--- config.mk ---
export PLATFORM = ihp-sg13g2
export DESIGN_NAME = alu_mult_sequencer_flat
export DESIGN_NICKNAME = d
export VERILOG_FILES = /design/src/rtl/alu_mult_sequencer_if.sv /design/src/rtl/alu_mult_sequencer.sv /design/src/flat_wrapper.sv
export SDC_FILE = /design/constraint.sdc
export NUM_CORES = 1
export LEC_CHECK = 0
export BUFFER_PORTS_ARGS = -buffer_cell sg13g2_buf_2
export CAP_MARGIN = 20
export CELL_PAD_IN_SITES_DETAIL_PLACEMENT = 1
export CELL_PAD_IN_SITES_GLOBAL_PLACEMENT = 1
export CORE_AREA = 25 25 184 187
export DETAILED_ROUTE_END_ITERATION = 8
export DIE_AREA = 0 0 209 212
export GPL_TIMING_DRIVEN = 0
export PLACE_DENSITY = 0.95
export SETUP_SLACK_MARGIN = 0.4
export SLEW_MARGIN = 10
export SYNTH_ARGS = -nofsm -noshare
export SYNTH_HDL_FRONTEND = slang
export SYNTH_SLANG_ARGS = --single-unit
--- constraint.sdc ---
create_clock -name i_clk -period 2.4 [get_ports i_clk]
set_input_delay 0.24 -clock i_clk [delete_from_list [all_inputs] [get_ports i_clk]]
set_output_delay 0.24 -clock i_clk [all_outputs]
set_load 0.005 [all_outputs]
--- src/rtl/alu_mult_sequencer_if.sv ---
// Handshake and operand/result bus between the instruction decoder and the
// sequential 5x5 signed matrix-multiply controller.
interface alu_mult_sequencer_if #(
   parameter int DIM = 5,
   parameter int W   = 8
);
   localparam int FLAT = DIM * DIM * W;

   logic            i_start;
   logic            i_abort;
   logic [FLAT-1:0] i_a_flat;
   logic [FLAT-1:0] i_b_flat;
   logic            o_busy;
   logic            o_done;
   logic [FLAT-1:0] o_c_flat;
   logic            o_overflow_flag;

   modport master (
      output i_start, i_abort, i_a_flat, i_b_flat,
      input  o_busy, o_done, o_c_flat, o_overflow_flag
   );

   modport slave (
      input  i_start, i_abort, i_a_flat, i_b_flat,
      output o_busy, o_done, o_c_flat, o_overflow_flag
   );
endinterface

--- src/rtl/alu_mult_sequencer.sv ---
// Sequential C = A*B for 5x5 signed bytes: one shared 5-term dot product,
// one result element per cycle, start/busy/done handshake.
module alu_mult_sequencer #(
   parameter int DIM = 5,
   parameter int W   = 8
) (
   input logic                 i_clk,
   input logic                 i_rst,
   alu_mult_sequencer_if.slave bus
);
   localparam int PW = 2 * W;
   localparam int SW = 2 * W + 2;
   localparam logic [2:0] LAST_IDX = 3'd4;

   typedef enum logic [1:0] {
      S_IDLE    = 2'd0,
      S_COMPUTE = 2'd1,
      S_DONE    = 2'd2
   } state_t;

   state_t r_state;
   state_t w_state_nxt;

   logic [DIM-1:0][DIM-1:0][W-1:0] r_a;
   logic [DIM-1:0][DIM-1:0][W-1:0] r_b;
   logic [DIM-1:0][DIM-1:0][W-1:0] r_c;
   logic                           r_ovf;
   logic [2:0]                     r_row;
   logic [2:0]                     r_col;
   logic                           r_busy;
   logic                           r_done;

   logic                 w_last;
   logic                 w_accept;
   logic                 w_write;
   logic                 w_busy_nxt;
   logic                 w_done_nxt;
   logic signed [PW-1:0] w_prod [DIM];
   logic signed [SW-1:0] w_sum;
   logic                 w_elem_ovf;

   assign w_last = (r_row == LAST_IDX) && (r_col == LAST_IDX);

   // State register.
   always_ff @(posedge i_clk) begin
      if (i_rst) begin
         r_state <= S_IDLE;
      end else begin
         r_state <= w_state_nxt;
      end
   end

   // Next state; abort outranks the final-element transition.
   always_comb begin
      w_state_nxt = r_state;
      case (r_state)
         S_IDLE: begin
            if (bus.i_start) begin
               w_state_nxt = S_COMPUTE;
            end else begin
               w_state_nxt = S_IDLE;
            end
         end
         S_COMPUTE: begin
            if (bus.i_abort) begin
               w_state_nxt = S_IDLE;
            end else if (w_last) begin
               w_state_nxt = S_DONE;
            end else begin
               w_state_nxt = S_COMPUTE;
            end
         end
         S_DONE:  w_state_nxt = S_IDLE;
         default: w_state_nxt = S_IDLE;
      endcase
   end

   // Datapath strobes and next values of the registered handshake outputs.
   always_comb begin
      w_accept   = 1'b0;
      w_write    = 1'b0;
      w_busy_nxt = 1'b0;
      w_done_nxt = 1'b0;
      case (r_state)
         S_IDLE: begin
            w_accept = bus.i_start;
         end
         S_COMPUTE: begin
            w_write = ~bus.i_abort;
         end
         S_DONE: begin
            w_accept = 1'b0;
         end
         default: begin
            w_accept = 1'b0;
         end
      endcase
      if (w_state_nxt == S_COMPUTE) begin
         w_busy_nxt = 1'b1;
      end else begin
         w_busy_nxt = 1'b0;
      end
      if (w_state_nxt == S_DONE) begin
         w_done_nxt = 1'b1;
      end else begin
         w_done_nxt = 1'b0;
      end
   end

   // Shared dot product of latched A row r_row and B column r_col; the
   // 18-bit sum cannot wrap, so the range test sees the true value.
   always_comb begin
      w_sum = '0;
      for (int k = 0; k < DIM; k++) begin
         w_prod[k] = $signed(r_a[r_row][3'(k)]) * $signed(r_b[3'(k)][r_col]);
         w_sum     = w_sum + $signed({{2{w_prod[k][PW-1]}}, w_prod[k]});
      end
      w_elem_ovf = (w_sum > 18'sd127) || (w_sum < -18'sd128);
   end

   // Operand capture, element write-back and row-major index sequencing.
   always_ff @(posedge i_clk) begin
      if (i_rst) begin
         r_a   <= '0;
         r_b   <= '0;
         r_c   <= '0;
         r_ovf <= 1'b0;
         r_row <= 3'd0;
         r_col <= 3'd0;
      end else if (w_accept) begin
         r_a   <= bus.i_a_flat;
         r_b   <= bus.i_b_flat;
         r_c   <= '0;
         r_ovf <= 1'b0;
         r_row <= 3'd0;
         r_col <= 3'd0;
      end else if (w_write) begin
         r_c[r_row][r_col] <= w_sum[W-1:0];
         r_ovf             <= r_ovf | w_elem_ovf;
         if (r_col == LAST_IDX) begin
            r_col <= 3'd0;
            if (r_row == LAST_IDX) begin
               r_row <= 3'd0;
            end else begin
               r_row <= r_row + 3'd1;
            end
         end else begin
            r_col <= r_col + 3'd1;
         end
      end
   end

   // Registered handshake outputs.
   always_ff @(posedge i_clk) begin
      if (i_rst) begin
         r_busy <= 1'b0;
         r_done <= 1'b0;
      end else begin
         r_busy <= w_busy_nxt;
         r_done <= w_done_nxt;
      end
   end

   assign bus.o_busy          = r_busy;
   assign bus.o_done          = r_done;
   assign bus.o_c_flat        = r_c;
   assign bus.o_overflow_flag = r_ovf;
endmodule

--- src/flat_wrapper.sv ---
// flat-port wrapper written by rule: the top's interface ports become plain ports
module alu_mult_sequencer_flat 
#(
   parameter int DIM = 5,
   parameter int W   = 8
)
  (i_clk, i_rst, bus_i_start, bus_i_abort, bus_i_a_flat, bus_i_b_flat, bus_o_busy, bus_o_done, bus_o_c_flat, bus_o_overflow_flag);
  alu_mult_sequencer_if #(.DIM(DIM), .W(W)) bus_i ();
  input logic i_clk;
  input logic i_rst;
  input wire logic [$bits(bus_i.i_start)-1:0] bus_i_start;
  input wire logic [$bits(bus_i.i_abort)-1:0] bus_i_abort;
  input wire logic [$bits(bus_i.i_a_flat)-1:0] bus_i_a_flat;
  input wire logic [$bits(bus_i.i_b_flat)-1:0] bus_i_b_flat;
  output wire logic [$bits(bus_i.o_busy)-1:0] bus_o_busy;
  output wire logic [$bits(bus_i.o_done)-1:0] bus_o_done;
  output wire logic [$bits(bus_i.o_c_flat)-1:0] bus_o_c_flat;
  output wire logic [$bits(bus_i.o_overflow_flag)-1:0] bus_o_overflow_flag;
  assign bus_i.i_start = bus_i_start;
  assign bus_i.i_abort = bus_i_abort;
  assign bus_i.i_a_flat = bus_i_a_flat;
  assign bus_i.i_b_flat = bus_i_b_flat;
  assign bus_o_busy = bus_i.o_busy;
  assign bus_o_done = bus_i.o_done;
  assign bus_o_c_flat = bus_i.o_c_flat;
  assign bus_o_overflow_flag = bus_i.o_overflow_flag;
  alu_mult_sequencer #(.DIM(DIM), .W(W)) u_core (.i_clk(i_clk), .i_rst(i_rst), .bus(bus_i));
endmodule
==> reports/qor.log, run 1 <==
qor: outcome.run_status finished clean
qor: timing.setup_viol 0
qor: critical_path.crit_family simple AND/OR/NAND/NOR gates
qor: global_route.grt_antenna_before_repair 0
qor: drt.detail_route.first_pass.iterations 4
qor: global_route.grt_first_pass_wirelength 14500 microns
qor: critical_path.rr_worst_depth 4
qor: clock_tree.cts.hold.buffers_added 0
qor: pwr.static-leakage-power 1260 nW
qor: drt.average_vias_per_placed_instance 2.83
qor: logic_synthesis.synth-warning-count 1
qor: critical_path.r2r_start u_core.r_col[1]
qor: critical_path.path_cells nand2b_2 -> nor4_2 -> a21o_1 -> a21oi_1
qor: timing.layout_worst_path_cycle_share 38.4%
qor: drt.dr_wl_metal4 53 microns
qor: logic_synthesis.syn_area_per_cell 9.24 sq um
qor: pwr.power.share.combinational 30.1%
qor: placed_design.dpl.cell_count 466
qor: critical_path.path_max_fanout 4
qor: global_route.grt.overflow.total 0
qor: timing.min_period 0.921 ns
qor: timing.tightestPinTransition 0.219 ns
qor: global_route.first_global_vias 1413
qor: pwr.power.clock.fraction 27.6%
qor: pwr.worst_ir_drop_vdd 2.11 mV
qor: drt.wirelength_metal2 6820 microns
qor: critical_path.worstSetupPathDepth 4
qor: drt.final_antenna_net_count 0
qor: floorplan.floorplan.die_area 44300 sq um
qor: drt.num_vias 1331
qor: pwr.swShare 27.6%
qor: clock_tree.cts_setup_buffers 0
qor: floorplan.core_area 25100 sq um
qor: global_route.global_route.usage.metal3 4.34%
qor: placed_design.routability_driven_placement_congestion_ratio 0.590
qor: critical_path.kind_of_start_point_of_the_critical_path flop
qor: pwr.power.internal 354 uW
qor: layout.drive_above_1_share 2.77%
qor: floorplan.rows 42
qor: timing.drv_fanout 0
qor: clock_tree.post_cts.resized_instances 0
qor: critical_path.critPathCaptureType flop
qor: drt.wl_per_cell 23.6 microns
qor: job.maxCapViolations 0
qor: global_route.metal2_usage 8.76%
qor: logic_synthesis.mappedNetlistArea 2340 sq um
qor: clock_tree.cts_inserted_buffers 3
qor: worst_hold_path.path_type_of_the_worst_min_delay_path input port to flop
qor: floorplan.floorplan.die.height 212 microns
qor: pwr.sequentialPowerShare 42.3%
qor: global_route.grt_max_degree 8
qor: global_route.grt-busiest-layer Metal2
qor: worst_hold_path.timing.hold.worst.start i_rst
qor: logic_synthesis.synth.area.top_cells buf_1 (62%), dfrbpq_1 (19%), nor2_1 (2.2%)
qor: drt.drt-initial-drc-count 43
qor: clock_tree.cts_tree built
qor: drt.dr_wl_metal3 4190 microns
qor: critical_path.crit_start u_core.r_col[1]
qor: floorplan.floorplan.io_pins 607
qor: clock_tree.clk_root_buffer_cell buf_8
qor: drt.drt-total-wl 11100 microns
qor: timing.final_number_of_hold_violating_endpoints 0
qor: clock_tree.htreeDepth 1
qor: global_route.groute.layer.metal4.usage 0%
qor: floorplan.taps 0
qor: floorplan.die_w 209 microns
qor: timing.setup_tns 0 ns
qor: layout.area_delta_synth_final 69.9%
qor: worst_hold_path.worstHoldPathCells 2
qor: clock_tree.clock_sinks 9
qor: critical_path.required 2.40 ns
qor: layout.nets 875
qor: critical_path.worst_ep_arrival 0.92 ns
qor: logic_synthesis.ys_seq_elements 9
qor: timing.post_route_skew 0.00178 ns
qor: placed_design.dpl.hpwl 10600 microns
qor: logic_synthesis.post_synth_inst_count 253
qor: critical_path.worst-setup-path-type flop to flop
qor: drt.drc_errors 0
qor: logic_synthesis.synthDominantCellAreaShare 62.4%
qor: placed_design.placement.io_buffers 6
qor: pwr.power-per-cell-area 124 nW/um^2
qor: pwr.p_total 491 uW
qor: logic_synthesis.synth_top_cell_by_area buf_1
qor: clock_tree.path_clk_slew 0.03 ns
qor: timing.max_clock_freq 1.09 GHz
qor: clock_tree.ctsLongestPathBuffers 2
qor: clock_tree.worstSkewPairLatency 0.12 ns
qor: floorplan.start_util 9.29%
qor: pwr.power.switching 136 uW
qor: logic_synthesis.sequential_element_share_of_the_synthesized_area 18.9%
qor: timing.report.final.slew_viol_count 0
qor: logic_synthesis.yosysUniqueCellTypes 19
qor: layout.antennaDiodeCount 0
qor: global_route.grt.total_usage 3.15%
qor: timing.max-slew-margin-rel 91.3%
qor: critical_path.critical_path.max_stage_delay 0.22 ns
qor: layout.post_layout_nonfiller_instances 470
qor: timing.rsz0062_at_grt false
qor: critical_path.cp_slowest_cell nor4_2
qor: critical_path.cp_num_buf_inv 0
-- synth_stat cells --
master / n
buf_1: 201
dfrbpq_1: 9
nor2_1: 7
nand2b_1: 5
a21oi_1: 4
inv_1: 4
nor3_1: 4
xnor2_1: 3
a21o_1: 2
nand2b_2: 2
nor2b_1: 2
nor4_2: 2
or4_1: 2
a22oi_1: 1
nand3b_1: 1
nor4_1: 1
or2_1: 1
tiehi: 1
tielo: 1
-- power by group through the flow --
stage,registers [mW],logic [mW],clock network [mW]
2_1_floorplan,0.209,0.100,0
5_1_grt,0.208,0.172,0.144
3_3_place_gp,0.209,0.107,0
4_1_cts,0.208,0.108,0.136
6_report,0.208,0.148,0.135
3_5_place_dp,0.209,0.108,0
-- kinds of logic after synthesis --
| group | Yosys count | share of synthesized area, % |
|---|---|---|
| xor+xnor | 3 | 1.86 |
| compound gates | 7 | 3.10 |
| buf+inv | 205 | 63.4 |
| other cells | 2 | 0.621 |
| flops | 9 | 18.9 |
| simple gates | 27 | 12.2 |
-- final cells by class --
| cell class | instances | area (sq um) |
|---|---|---|
| buffer | 201 | 1460 |
| sequential | 9 | 441 |
| tie | 209 | 1520 |
| multi-input combinational | 37 | 401 |
| inverter | 4 | 21.8 |
| clock inverter | 1 | 5.44 |
| timing repair buffer | 6 | 54.4 |
| fill | 2116 | 21200 |
| clock buffer | 3 | 70.8 |
-- registers in the layout, indices dropped and copies added (netlist names) --
signal and count:
u_core.bus.o_done 1, u_core.bus.o_overflow_flag 1, u_core.r_col 3, u_core.r_row 3, u_core.r_state 1
-- layer usage --
| layer | vias to the layer above | share of wire, % |
|---|---|---|
| Metal5 | - | 0 |
| Metal4 | 0 | 0.48 |
| Metal3 | 8 | 38 |
| Metal2 | 511 | 62 |
| Metal1 | 812 | - |
-- through the flow --
stage / hold WS, ns / setup WS (ns) / util, % / area [sq um]
finish: 0.255 / 1.48 / 15.8 / 3970
global route: 0.255 / 1.40 / 15.8 / 3970
CTS: 0.251 / 1.46 / 15.8 / 3970
detailed placement: 0.304 / 1.43 / 15.5 / 3890
global placement: 0.299 / 1.43 / 15.5 / 3890
floorplan: 0.289 / 1.61 / - / 3840
-- cell usage in the layout, fill, tap and decap left out, drive strengths merged --
master and n:
a21o 2, a21oi 4, a22oi 1, buf 210
dfrbpq 9, inv 5, nand2b 7, nand3b 1
nor2 7, nor2b 2, nor3 4, nor4 3
or2 1, or4 2, tiehi 9, tielo 200
xnor2 3
-- final timing paths --
| kind | slack, ns | to |
|---|---|---|
| hold / removal | 0.26 | u_core.r_state[0] |
| hold reg to reg | 0.31 | u_core.bus.o_overflow_flag |
| setup reg to reg | 1.48 | u_core.r_row[2] |
| setup / recovery | 1.48 | u_core.r_row[2] |
Power figures use the tool's default switching activity.
==> run 2, diff against run 1 <==
==> constraint.sdc (replaced) <==
create_clock -name i_clk -period 0.8 [get_ports i_clk]
set_input_delay 0.08 -clock i_clk [delete_from_list [all_inputs] [get_ports i_clk]]
set_output_delay 0.08 -clock i_clk [all_outputs]
set_load 0.005 [all_outputs]
==> run 2 against run 1 <==
  * The run now ends with negative setup slack unresolved
  * Clock skew shrank 0.0013 ns
  * Total power grew to 3.2 times the previous value
  * Die area is the same
  * Combinational power grew to 3.5 times the previous value
  * Count of clock-buffer cells in the layout is the same
  * Highest routed layer unchanged
==> reports/qor.log, run 2 (synthesis gave the netlist of run 1 again) <==
qor: pwr.worst_ir_drop_vdd 6.76 mV
qor: layout.finalCoreUtilization 17.3%
qor: layout.drive_above_1_share 8.18%
qor: pwr.swShare 28.0%
qor: critical_path.kind_of_start_point_of_the_critical_path flop
qor: global_route.grt_max_degree 8
qor: worst_hold_path.path_type_of_the_worst_min_delay_path input port to flop
qor: layout.largestRegisters u_core.r_col x3, u_core.r_row x3
qor: layout.antennaDiodeCount 0
qor: drt.average_vias_per_placed_instance 3.03
qor: critical_path.cp_slowest_cell dfrbpq_1
qor: clock_tree.cts_tree built
qor: drt.drc_errors 0
qor: clock_tree.cts_inserted_buffers 3
qor: placed_design.pre_cts_slack -0.121 ns
qor: global_route.first_global_vias 1466
qor: clock_tree.clk_root_buffer_cell buf_8
qor: layout.sequential_cell_area 450 sq um
qor: critical_path.path_max_fanout 4
qor: timing.report.final.slew_viol_count 0
qor: pwr.power.clock.fraction 26.1%
qor: outcome.violations negative setup slack
qor: timing.drv_fanout 0
qor: clock_tree.cts.hold.buffers_added 0
qor: global_route.grt_antenna_before_repair 0
qor: critical_path.required 0.80 ns
qor: pwr.sequentialPowerShare 40.4%
qor: pwr.power.switching 435 uW
qor: clock_tree.worstSkewPairLatency 0.12 ns
qor: drt.num_vias 1482
qor: global_route.grt.total_usage 3.25%
qor: placed_design.cell_area_after_placement 3900 sq um
qor: timing.min_period 0.914 ns
qor: floorplan.start_util 9.29%
qor: global_route.grt.overflow.total 0
qor: drt.drt-total-wl 11900 microns
qor: layout.nets 894
qor: critical_path.critPathCaptureType flop
qor: drt.drt-initial-drc-count 58
qor: layout.multi_input_comb_area 461 sq um
qor: clock_tree.path_clk_slew 0.02 ns
qor: timing.final_number_of_hold_violating_endpoints 0
qor: pwr.power.share.combinational 33.5%
qor: pwr.p_total 1.55 mW
qor: layout.stdcell_area 4360 sq um
qor: critical_path.worst-setup-path-type flop to flop
qor: floorplan.core_area 25100 sq um
qor: placed_design.dpl.hpwl 10700 microns
qor: floorplan.floorplan.die.height 212 microns
qor: timing.rsz0062_at_grt true
qor: drt.wl_per_cell 24.3 microns
qor: timing.max_clock_freq 1.09 GHz
qor: clock_tree.clock_sinks 9
qor: critical_path.worst_ep_arrival 0.91 ns
qor: drt.detail_route.first_pass.iterations 4
qor: job.maxCapViolations 0
qor: critical_path.path_cells nand2b_2 -> buf_2 -> or4_1 -> a21o_1 -> a21oi_2
qor: timing.post_route_skew 0.000499 ns
qor: pwr.power-per-cell-area 357 nW/um^2
qor: layout.mostFrequentLayoutCell buf_1
qor: clock_tree.htreeDepth 1
qor: timing.setup_slack -0.114 ns
qor: clock_tree.ctsLongestPathBuffers 2
qor: layout.area_delta_synth_final 86.4%
qor: timing.setup_viol 9
qor: floorplan.rows 42
qor: timing.max-slew-margin-rel 91.3%
qor: timing.hold_ws 0.0981 ns
qor: global_route.grt_first_pass_wirelength 15100 microns
qor: pwr.power.internal 1.12 mW
qor: placed_design.placement.io_buffers 6
qor: critical_path.critical_path.max_stage_delay 0.17 ns
qor: floorplan.taps 0
qor: layout.commonest_non_fill_non_tap_cells_in_the_layout buf_1 (209), tielo (200), buf_8 (9), buf_2 (9), tiehi (9)
qor: timing.tightestPinTransition 0.217 ns
qor: pwr.static-leakage-power 1240 nW
qor: floorplan.die_w 209 microns
qor: timing.layout_worst_path_cycle_share 114%
qor: placed_design.routability_driven_placement_congestion_ratio 0.592
qor: drt.final_antenna_net_count 0
qor: floorplan.floorplan.die_area 44300 sq um
qor: layout.fill_count 2103
qor: outcome.run_status finished, violations left
qor: floorplan.floorplan.io_pins 607
## run 2: timing repair
action                                  4_1_cts  5_1_grt
endpoints found under the setup margin       12       12
gates resized for setup                      20       16
setup buffers                                12        7
pin swaps                                     5       13
## run 2: area by class of cell
type	instances	area share (%)
clock inverters	1	0.125
plain buffers	201	33.9
tie cells	209	34.8
multi-input cells	37	10.6
inverters	4	0.500
repair buffers	25	8.16
flip-flops and latches	9	10.3
clock buffers	3	1.62
## run 2: per-stage QoR
stage / cells / TNS (ns)
floorplan: 460 / 0
global placement: 466 / -0.177
detailed placement: 466 / -0.297
CTS: 482 / -0.262
global route: 489 / -1.02
finish: 489 / -0.627
## run 2: path summary, 6_finish.rpt
kind / slack (ns) / to / cells after the start / start
setup / recovery: -0.11 / u_core.r_col[2] / 5 / u_core.bus.o_done
hold / removal: 0.1 / u_core.r_state[0] / 2 / i_rst
setup reg to reg: -0.11 / u_core.r_col[2] / 5 / u_core.bus.o_done
hold reg to reg: 0.32 / u_core.bus.o_overflow_flag / 2 / u_core.bus.o_overflow_flag
## run 2: metal layers
layer / GRT usage [%] / wire, microns / up-vias
Metal5: 0 / 0 / -
Metal4: 0 / 164 / 0
Metal3: 4.51 / 4440 / 22
Metal2: 9.04 / 7290 / 611
Metal1: - / - / 849
## run 2: power groups by stage
stage                     clock (mW)  sequential (mW)  combinational (mW)
after floorplan                    0            0.627               0.301
after global placement             0            0.628               0.322
after detailed placement           0            0.628               0.322
after CTS                      0.413            0.625               0.355
after global routing           0.436            0.627               0.590
final                          0.406            0.627               0.521
## run 2: critical path: cells and delay by family, from the launching register on
family                 cells  cell delay, ns
buffers and inverters      1            0.10
DFF                        1            0.17
and+or+nand+nor            2            0.30
AOI/OAI and AO/OA          2            0.21
